`src/rtl/robo_actuator_sequencer.sv`:
```
// robo_actuator_sequencer
// Timed actuator sequencer that sits between the wall-following behaviour FSM
// and the physical drives. Each accepted motion command drives exactly one
// actuator enable for a fixed number of cycles. When the actuator changes from
// the previous command, the block first inserts an all-off dead-time. It also
// keeps a saturating count of completed advances.
//
// Optional feature: define ROBO_SEQ_OVERRIDE_EN to enable the manual-override
// request port. That port has strict priority over the FSM port. When the
// macro is undefined, the manual inputs are ignored and man_ready stays low.

module robo_actuator_sequencer #(
   parameter int MOVE_CYCLES   = 8,
   parameter int TURN_CYCLES   = 12,
   parameter int REMOVE_CYCLES = 16,
   parameter int DEAD_CYCLES   = 2,
   parameter int CNT_W         = 8
) (
   input  logic        clock,
   input  logic        reset,
   input  logic        cmd_valid,
   input  logic [1:0]  cmd_op,
   output logic        cmd_ready,
   input  logic        man_valid,
   input  logic [1:0]  man_op,
   output logic        man_ready,
   input  logic        abort,
   output logic        motor_fwd,
   output logic        motor_turn,
   output logic        arm_on,
   output logic        busy,
   output logic        done,
   output logic        aborted,
   output logic [15:0] adv_count
);

   localparam logic [1:0] OP_NOP     = 2'b00;
   localparam logic [1:0] OP_ADVANCE = 2'b01;
   localparam logic [1:0] OP_TURN    = 2'b10;
   localparam logic [1:0] OP_REMOVE  = 2'b11;

   typedef enum logic [1:0] {
      IDLE = 2'b00,
      DEAD = 2'b01,
      RUN  = 2'b10,
      DONE = 2'b11
   } state_t;

   state_t           state_q, state_d;
   logic [CNT_W-1:0] cnt_q, cnt_d;
   logic [1:0]       op_q, op_d;
   logic [1:0]       last_op_q, last_op_d;
   logic [15:0]      adv_count_q, adv_count_d;
   logic             motor_fwd_q, motor_fwd_d;
   logic             motor_turn_q, motor_turn_d;
   logic             arm_on_q, arm_on_d;
   logic             busy_q, busy_d;
   logic             done_q, done_d;
   logic             aborted_q, aborted_d;

   logic             acc_valid;
   logic [1:0]       acc_op;

   // Returns the on-time of the actuator that the given opcode drives.
   function automatic logic [CNT_W-1:0] run_len(input logic [1:0] op);
      case (op)
         OP_ADVANCE: run_len = CNT_W'(MOVE_CYCLES);
         OP_TURN:    run_len = CNT_W'(TURN_CYCLES);
         default:    run_len = CNT_W'(REMOVE_CYCLES);
      endcase
   endfunction

`ifdef ROBO_SEQ_OVERRIDE_EN
   // Handshake arbitration: in IDLE the manual requester always wins.
   always_comb begin
      man_ready = (state_q == IDLE);
      cmd_ready = (state_q == IDLE) && !man_valid;
      acc_valid = 1'b0;
      acc_op    = OP_NOP;
      if (man_valid && man_ready) begin
         acc_valid = 1'b1;
         acc_op    = man_op;
      end else if (cmd_valid && cmd_ready) begin
         acc_valid = 1'b1;
         acc_op    = cmd_op;
      end
   end
`else
   logic unused_man_inputs;

   // The behaviour FSM is the only requester; the manual port is inert.
   always_comb begin
      unused_man_inputs = ^{man_valid, man_op};
      man_ready         = 1'b0;
      cmd_ready         = (state_q == IDLE);
      acc_valid         = cmd_valid && cmd_ready;
      acc_op            = cmd_op;
   end
`endif

   // Next-state logic: sequencing, dead-time, abort handling and the advance counter.
   always_comb begin
      state_d     = state_q;
      cnt_d       = cnt_q;
      op_d        = op_q;
      last_op_d   = last_op_q;
      adv_count_d = adv_count_q;
      aborted_d   = 1'b0;

      case (state_q)
         IDLE: begin
            if (acc_valid) begin
               op_d = acc_op;
               if (acc_op == OP_NOP) begin
                  state_d = DONE;
               end else if (acc_op != last_op_q) begin
                  state_d = DEAD;
                  cnt_d   = CNT_W'(DEAD_CYCLES);
               end else begin
                  state_d = RUN;
                  cnt_d   = run_len(acc_op);
               end
            end
         end
         DEAD: begin
            if (abort) begin
               state_d   = IDLE;
               aborted_d = 1'b1;
               last_op_d = OP_NOP;
            end else if (cnt_q == CNT_W'(1)) begin
               state_d = RUN;
               cnt_d   = run_len(op_q);
            end else begin
               cnt_d = cnt_q - CNT_W'(1);
            end
         end
         RUN: begin
            if (abort) begin
               state_d   = IDLE;
               aborted_d = 1'b1;
               last_op_d = OP_NOP;
            end else if (cnt_q == CNT_W'(1)) begin
               state_d   = DONE;
               last_op_d = op_q;
               if (op_q == OP_ADVANCE && adv_count_q != 16'hFFFF) begin
                  adv_count_d = adv_count_q + 16'd1;
               end
            end else begin
               cnt_d = cnt_q - CNT_W'(1);
            end
         end
         DONE: begin
            state_d = IDLE;
         end
         default: begin
            state_d = IDLE;
         end
      endcase

      busy_d       = (state_d != IDLE);
      done_d       = (state_d == DONE);
      motor_fwd_d  = (state_d == RUN) && (op_d == OP_ADVANCE);
      motor_turn_d = (state_d == RUN) && (op_d == OP_TURN);
      arm_on_d     = (state_d == RUN) && (op_d == OP_REMOVE);
   end

   // State and registered outputs; reset drops every enable immediately.
   always_ff @(posedge clock or posedge reset) begin
      if (reset) begin
         state_q      <= IDLE;
         cnt_q        <= '0;
         op_q         <= OP_NOP;
         last_op_q    <= OP_NOP;
         adv_count_q  <= 16'd0;
         motor_fwd_q  <= 1'b0;
         motor_turn_q <= 1'b0;
         arm_on_q     <= 1'b0;
         busy_q       <= 1'b0;
         done_q       <= 1'b0;
         aborted_q    <= 1'b0;
      end else begin
         state_q      <= state_d;
         cnt_q        <= cnt_d;
         op_q         <= op_d;
         last_op_q    <= last_op_d;
         adv_count_q  <= adv_count_d;
         motor_fwd_q  <= motor_fwd_d;
         motor_turn_q <= motor_turn_d;
         arm_on_q     <= arm_on_d;
         busy_q       <= busy_d;
         done_q       <= done_d;
         aborted_q    <= aborted_d;
      end
   end

   assign motor_fwd  = motor_fwd_q;
   assign motor_turn = motor_turn_q;
   assign arm_on     = arm_on_q;
   assign busy       = busy_q;
   assign done       = done_q;
   assign aborted    = aborted_q;
   assign adv_count  = adv_count_q;

endmodule

```
`config.mk`:
```
export PLATFORM = asap7
export DESIGN_NAME = robo_actuator_sequencer
export DESIGN_NICKNAME = d
export VERILOG_FILES = /design/src/rtl/robo_actuator_sequencer.sv
export SDC_FILE = /design/constraint.sdc
export NUM_CORES = 1
export LEC_CHECK = 0
export BUFFER_PORTS_ARGS = -buffer_cell BUFx2_ASAP7_75t_R
export CORE_UTILIZATION = 46
export CORNER = TC
export CTS_CLUSTER_DIAMETER = 8
export DETAILED_ROUTE_END_ITERATION = 10
export PLACE_DENSITY_LB_ADDON = 0.3
export SYNTH_ARGS = -nofsm -noshare
export SYNTH_HDL_FRONTEND = slang
export SYNTH_SLANG_ARGS = --single-unit
```
`constraint.sdc`:
```
# times in ps, capacitances in fF
create_clock -name clock -period 670 [get_ports clock]
set_input_delay 67 -clock clock [delete_from_list [all_inputs] [get_ports clock]]
set_output_delay 67 -clock clock [all_outputs]
set_load 3 [all_outputs]
```
==> impl_summary.log, run 1 <==
INFO  metric critPathCaptureType = register
INFO  metric run_status = completed
INFO  metric power_leakage = 0.02564 µW
INFO  metric yosys_cell_types = 34
INFO  metric design.portCount = 33
INFO  metric asyncSetResetFlopFracSynth = 100.0%
INFO  metric final-max-slew-violation-count = 0
INFO  metric die-width = 10.33 µm
INFO  metric critical_path_class = register to register
INFO  metric detailedRoute.firstIterationViolations = 71
INFO  metric grtUsagem3 = 12.22%
INFO  metric cp-start-kind = register
INFO  metric critical_path.cell_chain = INVx1 > AND4x1 > OA211x2 > AND5x1 > XNOR2x1
INFO  metric post_synth_most_frequent_cells = INVx1, DFFASRHQNx1, AO21x1, AND2x2, AND3x1
INFO  metric synthesis.yosys.warnings = 1
INFO  metric yosysTopAreaCell = DFFASRHQNx1
INFO  metric synth_top_area_share = 42.76%
INFO  metric clk_pin_slew = 38 ps
INFO  metric die_height = 10.33 µm
INFO  metric detail_route.drc_violations = 0
INFO  metric mappedNetlistArea = 31.92 µm²
INFO  metric cts_resized = 0
INFO  metric placement.io_buffers = 28
INFO  metric drtAntennaViolNets = 0
INFO  metric finish.net_count = 301
INFO  metric insertion_delay = 54 ps
INFO  metric grtUsagem2 = 15.58%
INFO  metric cts_hold_buffers = 0
INFO  metric postCtsSetupBuffers = 0
INFO  metric achievable-frequency = 2918 MHz
INFO  metric worstHoldPathType = primary input to asynchronous set/reset pin
INFO  metric yosys.area_share.xor_xnor = 8.817%
INFO  metric area_growth_syn_to_layout = 16.03%
INFO  metric power_density_of_the_placed_cells = 6577 mW/mm²
INFO  metric drive_above_1_share = 23.21%
INFO  metric main_combinational_cell_family_by_area_after_synthesis = simple AND/OR/NAND/NOR gates
INFO  metric clock-sinks = 36
INFO  metric synth_most_common_cell = INVx1
INFO  metric cp_data_arrival_time = 378 ps
INFO  metric place.gp.congestion = 0.5513
INFO  metric adder_cell_share_of_the_synthesized_area = 0%
INFO  metric std_cell_rows = 30
INFO  metric grt_max_degree = 37
INFO  metric finalHoldViolCount = 0
INFO  metric grt_pass1_wl = 929 µm
INFO  metric synth_compound_area_share = 16.81%
INFO  metric ys_dominant_reg_cell = DFFASRHQNx1
INFO  metric final_min_period_over_clock_period = 51.14%
INFO  metric final_util = 55.34%
INFO  metric final.fill_count = 384
INFO  metric worst-endpoint-required = 705 ps
INFO  metric coreArea = 66.92 µm²
INFO  metric area_fraction_in_and_or_nand_and_nor_cells_after_synthesis = 22.06%
INFO  metric cts_buffers = 5
INFO  metric number_of_vias_per_cell = 6.348
INFO  metric post_drt_wl_per_cell = 1.578 µm
INFO  metric synthCells = 233
INFO  metric clock-skew-final = 6.674 ps
INFO  metric clk_root_buffer_cell = BUFx2
INFO  metric crit_fanout = 10
INFO  metric synth.avg_cell_area = 0.1370 µm²
INFO  metric die_area = 106.7 µm²
INFO  metric drt_wirelength = 557 µm
INFO  metric detailed_place_hpwl = 413.9 µm
INFO  metric clock_tree.htree_level_count = 2
INFO  metric drv.max_cap_violation_count = 0
INFO  metric detailroute.via_count = 2241
INFO  metric fin_crit = 342.6 ps
INFO  metric grt_pass1_vias = 2012
INFO  metric maxSlewHeadroom = 64.40%
INFO  metric clock_tree.buffer_depth = 2
INFO  metric netlist_top_cells_area = DFFASRHQNx1, INVx1, AO21x1
INFO  metric detailed_router_iteration_count_before_antenna_repair = 4
INFO  metric antenna_cells_inserted = 0
INFO  metric worst_slew_pin_slew = 113.9 ps
INFO  metric fin_tns_setup = 0 ps
INFO  metric global_route.peak_usage_layer = M2
INFO  metric finalSetupViolations = 0
INFO  metric synth.yosys.seq_area_share = 42.76%
INFO  metric clock_tree_from_tritoncts = built
INFO  metric start_util = 47.69%
INFO  metric m4_track_demand_over_resource_in_global_routing = 1.984%
INFO  metric vdd_ir_drop_max = 1.755 mV
INFO  metric gr-usage-all-layers = 6.565%
INFO  metric synth.ff_latch_count = 36
INFO  metric delay_of_the_slowest_cell_on_the_worst_path = 96 ps
INFO  metric grt-ovfl-total = 0
INFO  metric cell_with_the_largest_stage_delay_on_the_worst_path = DFFASRHQNx1
INFO  metric grt_setup_unrepaired = no
==> worst paths after layout <==
path / from / to / slack [ps] / cells past startpoint
min in group clock: abort / last_op_q[1]$_DFFE_PP0P_ / 47 / 3
max: state_q[1]$_DFF_PP0_ / adv_count[4]$_DFFE_PP0P_ / 327 / 5
max reg2reg: state_q[1]$_DFF_PP0_ / adv_count[4]$_DFFE_PP0P_ / 327 / 5
min: reset / adv_count[4]$_DFFE_PP0P_ / 41 / 3
max in group asynchronous: reset / cnt_q[1]$_DFFE_PP0P_ / 589 / 3
min reg2reg: adv_count[3]$_DFFE_PP0P_ / adv_count[3]$_DFFE_PP0P_ / 60 / 1
==> placed cells by master, fill, tap and decap left out <==
| cell type | count |
|---|---|
| OR4x1 | 3 |
| OR3x1 | 7 |
| XOR2x2 | 3 |
| INVx1 | 45 |
| AOI221x1 | 1 |
| OAI21x1 | 8 |
| OA211x2 | 2 |
| BUFx8 | 1 |
| AO21x1 | 17 |
| AO22x2 | 1 |
| AND3x2 | 1 |
| NAND3x1 | 2 |
| NAND2x1 | 9 |
| AO22x1 | 4 |
| XNOR2x1 | 6 |
| BUFx2 | 34 |
| BUFx3 | 1 |
| AOI21x1 | 3 |
| AO33x2 | 2 |
| AO221x1 | 2 |
| AO222x2 | 1 |
| AND5x1 | 3 |
| AND2x2 | 12 |
| DFFASRHQNx1 | 36 |
| INVx4 | 1 |
| OR2x2 | 1 |
| AND3x1 | 12 |
| XNOR2x2 | 8 |
| OR5x1 | 6 |
| NOR2x1 | 11 |
| AO32x1 | 5 |
| AOI22x1 | 1 |
| TIEHIx1 | 36 |
| AND4x1 | 7 |
| TIELOx1 | 1 |
==> final cells by class <==
cell class,count,area [µm²],share of cell area [%]
Timing Repair Buffer,29,2.129,5.748
Multi-Input combinational cell,138,15.22,41.10
Sequential cell,36,13.65,36.85
Inverter,45,1.968,5.315
Tap cell,60,1.750,4.724
Tie cell,37,1.618,4.370
Clock buffer,7,0.6124,1.654
Clock inverter,1,0.08748,0.2362
==> per-layer routing <==
metal / vias up / routed length (µm)
M1: 862 / -
M4: 23 / 49
M5: 0 / 22
M3: 118 / 269
M2: 1238 / 215
M6: 0 / 0
M7: - / 0
==> where the power goes <==
group	leakage (µW)	internal (µW)	total (µW)	switching [µW]
Clock	0.000750	14.8	36.6	21.8
Sequential	0.00607	69.4	86.8	17.4
Combinational	0.0188	54.1	120	66.0
Total	0.0256	138	244	105
==> sequential cells by signal (all words and copies together), names as in the netlist <==
signal	flops
aborted	1
arm_on	1
adv_count	16
state_q	2
cnt_q	8
motor_fwd	1
motor_turn	1
last_op_q	2
done	1
busy	1
op_q	2
==> logic make-up after synthesis <==
kind of cell | Yosys count
flops | 36
compound gates | 47
buf+inv | 57
simple gates | 74
other cells | 2
xor+xnor | 17
==> metrics by stage <==
stage          hold WS [ps]  std cells  area [µm²]  setup slack [ps]  total power (µW)
6_report              40.96        353       37.03             327.4             243.6
5_1_grt               41.84        353       37.03             317.2             253.6
4_1_cts               45.23        353       37.03             329.7             243.6
3_5_place_dp          62.08        345       36.33             329.6             207.9
3_3_place_gp          61.90        345       36.33             331.3             207.1
2_1_floorplan         59.21        268       33.45             358.8             196.9
==> critical path, delay by kind of cell (launching register included) <==
family | cells | cell delay, ps
AND/OR/NAND/NOR | 2 | 102
buffers and inverters | 1 | 50
flip-flops | 1 | 96
XOR/XNOR | 1 | 24
AO/OA/AOI/OAI | 1 | 50
No activity file was read; power rests on OpenSTA's default activity.
==> run 2, diff against run 1 <==
- ABC_AREA: unset -> 1
- clock period: 670 -> 276 ps (I/O delays scaled with it)
==> run 2 against run 1 <==
Net effect:
- register-to-register slack worse by 320 ps
- sequential cell count unchanged
- via count grew 13%
- area after synthesis is 19% higher
- critical path type unchanged
- largest cell class unchanged
==> impl_summary.log, run 2 <==
INFO  metric finalSetupViolations = 0 (unchanged)
INFO  metric clk_root_buffer_cell = BUFx2
INFO  metric power_leakage = 0.04019 µW (+57%)
INFO  metric final_util = 59.52% (+4.2 points)
INFO  metric min_from = abort
INFO  metric drv.max_cap_violation_count = 0 (unchanged)
INFO  metric drtAntennaViolNets = 0 (unchanged)
INFO  metric ff_to_ff_setup_slack = 3 ps (-324 ps)
INFO  metric drt_wirelength = 643 µm (+15%)
INFO  metric yosysTopAreaCell = DFFASRHQNx1
INFO  metric worst_slew_pin_slew = 112.2 ps (-1.670 ps)
INFO  metric clock-sinks = 36 (unchanged)
INFO  metric worst-endpoint-required = 315 ps (-390 ps)
INFO  metric clock_tree.htree_level_count = 2 (unchanged)
INFO  metric final-max-slew-violation-count = 0 (unchanged)
INFO  metric startpoint = cnt_q[7]$_DFFE_PP0P_
INFO  metric power_density_of_the_placed_cells = 16530 mW/mm² (+150%)
INFO  metric grt_max_degree = 37 (unchanged)
INFO  metric design.portCount = 33 (unchanged)
INFO  metric yosys_cell_types = 32 (-5.9%)
INFO  metric grt_pass1_vias = 2584 (+28%)
INFO  metric final_cell_area = 48.11 µm² (+30%)
INFO  metric crit_fanout = 5 (-5)
INFO  metric coreArea = 80.83 µm² (+21%)
INFO  metric number_of_vias_per_cell = 5.507 (-13%)
INFO  metric area_growth_syn_to_layout = 26.29%
INFO  metric share_seq_of_total_power = 26.6% (-9.0 points)
INFO  metric mappedNetlistArea = 38.10 µm² (+19%)
INFO  metric critPathCaptureType = register
INFO  metric insertion_delay = 54 ps (about the same)
INFO  metric most-common-layout-cells = INVx1, NOR2x1, DFFASRHQNx1, TIEHIx1
INFO  metric die-width = 11.10 µm (+7.5%)
INFO  metric routed-wl-m4 = 34 µm (-31%)
INFO  metric place_worst_setup_slack = -0.4677 ps (-330.1 ps)
INFO  metric detailroute.via_count = 2522 (+13%)
INFO  metric maxSlewHeadroom = 64.93% (+0.52 points)
INFO  metric detailed_router_iteration_count_before_antenna_repair = 2 (-2)
INFO  metric synthCells = 283 (+21%)
INFO  metric ys_dominant_reg_cell = DFFASRHQNx1
INFO  metric non_filler_instance_count_after_layout = 458 (+30%)
INFO  metric die_height = 11.10 µm (+7.5%)
INFO  metric drive_above_1_share = 33.93% (+11 points)
INFO  metric grt_setup_unrepaired = yes
INFO  metric post_dp_cell_area = 46.10 µm² (+27%)
INFO  metric final.fill_count = 442 (+15%)
INFO  metric combinationalPowerShare = 61.7% (+12 points)
INFO  metric final_min_period_over_clock_period = 98.88% (+48 points)
INFO  metric detailedRoute.firstIterationViolations = 38 (-46%)
INFO  metric clock-skew-final = 4.986 ps (-1.688 ps)
INFO  metric r2r_start = cnt_q[7]$_DFFE_PP0P_
INFO  metric worstHoldPathType = primary input to register
INFO  metric finalHoldViolCount = 0 (unchanged)
INFO  metric asyncSetResetFlopFracSynth = 100.0% (unchanged)
INFO  metric cp-start-kind = register
INFO  metric post_drt_wl_per_cell = 1.404 µm (-11%)
INFO  metric m3_wirelength = 341 µm (+27%)
INFO  metric synth.ff_latch_count = 36 (unchanged)
INFO  metric grt_pass1_wl = 1093 µm (+18%)
INFO  metric clockPowerShare = 11.7% (-3.3 points)
INFO  metric synth.avg_cell_area = 0.1346 µm² (-1.7%)
INFO  metric switchingPower = 369.9 µW (+250%)
INFO  metric post_synth_most_frequent_cells = INVx1, NOR2x1, DFFASRHQNx1, NAND2x1
INFO  metric placement.io_buffers = 28 (unchanged)
INFO  metric gr-usage-all-layers = 6.745% (+0.18 points)
INFO  metric finalPower = 795.2 µW (+230%)
INFO  metric run_status = completed
INFO  metric netSwitchingFraction = 46.51% (+3.3 points)
INFO  metric synth_top_area_share = 35.82% (-6.9 points)
INFO  metric grt-ovfl-total = 0 (unchanged)
INFO  metric synthesis.yosys.warnings = 1 (unchanged)
INFO  metric fin_ws = 3.092 ps (-324.3 ps)
INFO  metric max_reg_flops = 16 (unchanged)
INFO  metric synth.yosys.seq_area_share = 35.82% (-6.9 points)
INFO  metric vdd_ir_drop_max = 4.484 mV (+160%)
INFO  metric detail_route.drc_violations = 0 (unchanged)
INFO  metric clk_pin_slew = 37 ps (about the same)
INFO  metric cts_buffers = 5 (unchanged)
INFO  metric place.gp.congestion = 0.5267 (-4.5%)
INFO  metric cp_data_arrival_time = 312 ps (-66 ps)
INFO  metric combined_flip_flop_and_latch_cell_area = 13.65 µm² (unchanged)
INFO  metric multi_input_combinational_cell_area = 21.77 µm² (+43%)
INFO  metric layout_commonest_cell = INVx1
INFO  metric detailed_place_hpwl = 516.2 µm (+25%)
INFO  metric detail_route.wirelength.m2 = 252 µm (+17%)
INFO  metric finish.net_count = 400 (+33%)
INFO  metric netlist_top_cells_area = DFFASRHQNx1, NOR2x1, XOR2x2
INFO  metric antenna_cells_inserted = 0 (unchanged)
INFO  metric fin_crit = 272.9 ps (-69.74 ps)
INFO  metric die_area = 123.2 µm² (+15%)
INFO  metric achievable-frequency = 3664 MHz (+26%)
INFO  metric std_cell_rows = 33 (+10%)
INFO  metric critical_path_class = register to register
INFO  metric dpl.cell_count = 439 (+27%)
INFO  metric clock_tree_from_tritoncts = built
INFO  metric clock_tree.buffer_depth = 2 (unchanged)
INFO  metric start_util = 47.13% (-0.56 points)
INFO  metric cell_int_power = 425.3 µW (+210%)
## run 2: area by class of cell
type / count / share of cell area, %
Multi-Input combinational cell: 191 / 45.24
Tie cell: 37 / 3.364
Sequential cell: 36 / 28.36
Tap cell: 66 / 4.000
Clock buffer: 6 / 1.182
Timing Repair Buffer: 69 / 12.36
Clock inverter: 2 / 0.3333
Inverter: 51 / 5.152
## run 2: cells by family (layout without fill, tap and decap cells)
logic type	after synthesis	after routing	share of synthesized area, %
buffers and inverters	54	128	7.118
AO/OA/AOI/OAI	53	53	15.12
other	2	37	0.2296
XOR/XNOR	20	20	8.458
flip-flops	36	36	35.82
AND/OR/NAND/NOR	118	118	33.26
## run 2: final timing paths
check | end | depth (start not counted)
max | done$_DFF_PP0_ | 8
min | busy$_DFF_PP0_ | 3
max reg2reg | done$_DFF_PP0_ | 8
min reg2reg | last_op_q[0]$_DFFE_PP0P_ | 1
max in group asynchronous | adv_count[14]$_DFFE_PP0P_ | 3
min in group asynchronous | motor_fwd$_DFF_PP0_ | 3
## run 2: what timing repair did
item,CTS,global route
hold endpoints to repair,0,2
gates resized for setup,0,3
setup buffers,4,5
pin swaps,3,3
hold buffers,0,2
endpoints found under the setup margin,5,10
## run 2: power groups by stage
stage | sequential [µW] | combinational (µW) | clock, µW
floorplan | 224 | 371 | 0
global route | 214 | 514 | 99.8
detailed placement | 217 | 478 | 0
finish | 212 | 490 | 93.2
CTS | 212 | 485 | 95.4
global placement | 216 | 475 | 0
## run 2: worst max-delay path, stage by stage (launching register included)
cell and delay [ps]:
DFFASRHQNx1 71, BUFx3 25, BUFx3 19, NAND2x1 15, NOR2x1 18, AO21x1 30, AO21x1 30, NAND2x2 23
AND2x2 25
## run 2: metal layers
| metal | vias to the layer above | track usage (%) | part of all wire, % |
|---|---|---|---|
| M7 | - | 0 | 0 |
| M5 | 0 | 1.638 | 2.2 |
| M6 | 0 | 0 | 0 |
| M4 | 21 | 1.708 | 5.3 |
| M1 | 1046 | - | - |
| M2 | 1382 | 14.53 | 39 |
| M3 | 73 | 14.70 | 53 |
## run 2: per-stage QoR
stage / TNS [ps] / hold slack [ps]
after floorplan: -59.82 / 39.25
after global placement: 0 / 59.80
after detailed placement: -0.4677 / 61.03
after CTS: 0 / 1.170
after global routing: -0.8526 / 0.08815
final: 0 / 2.762
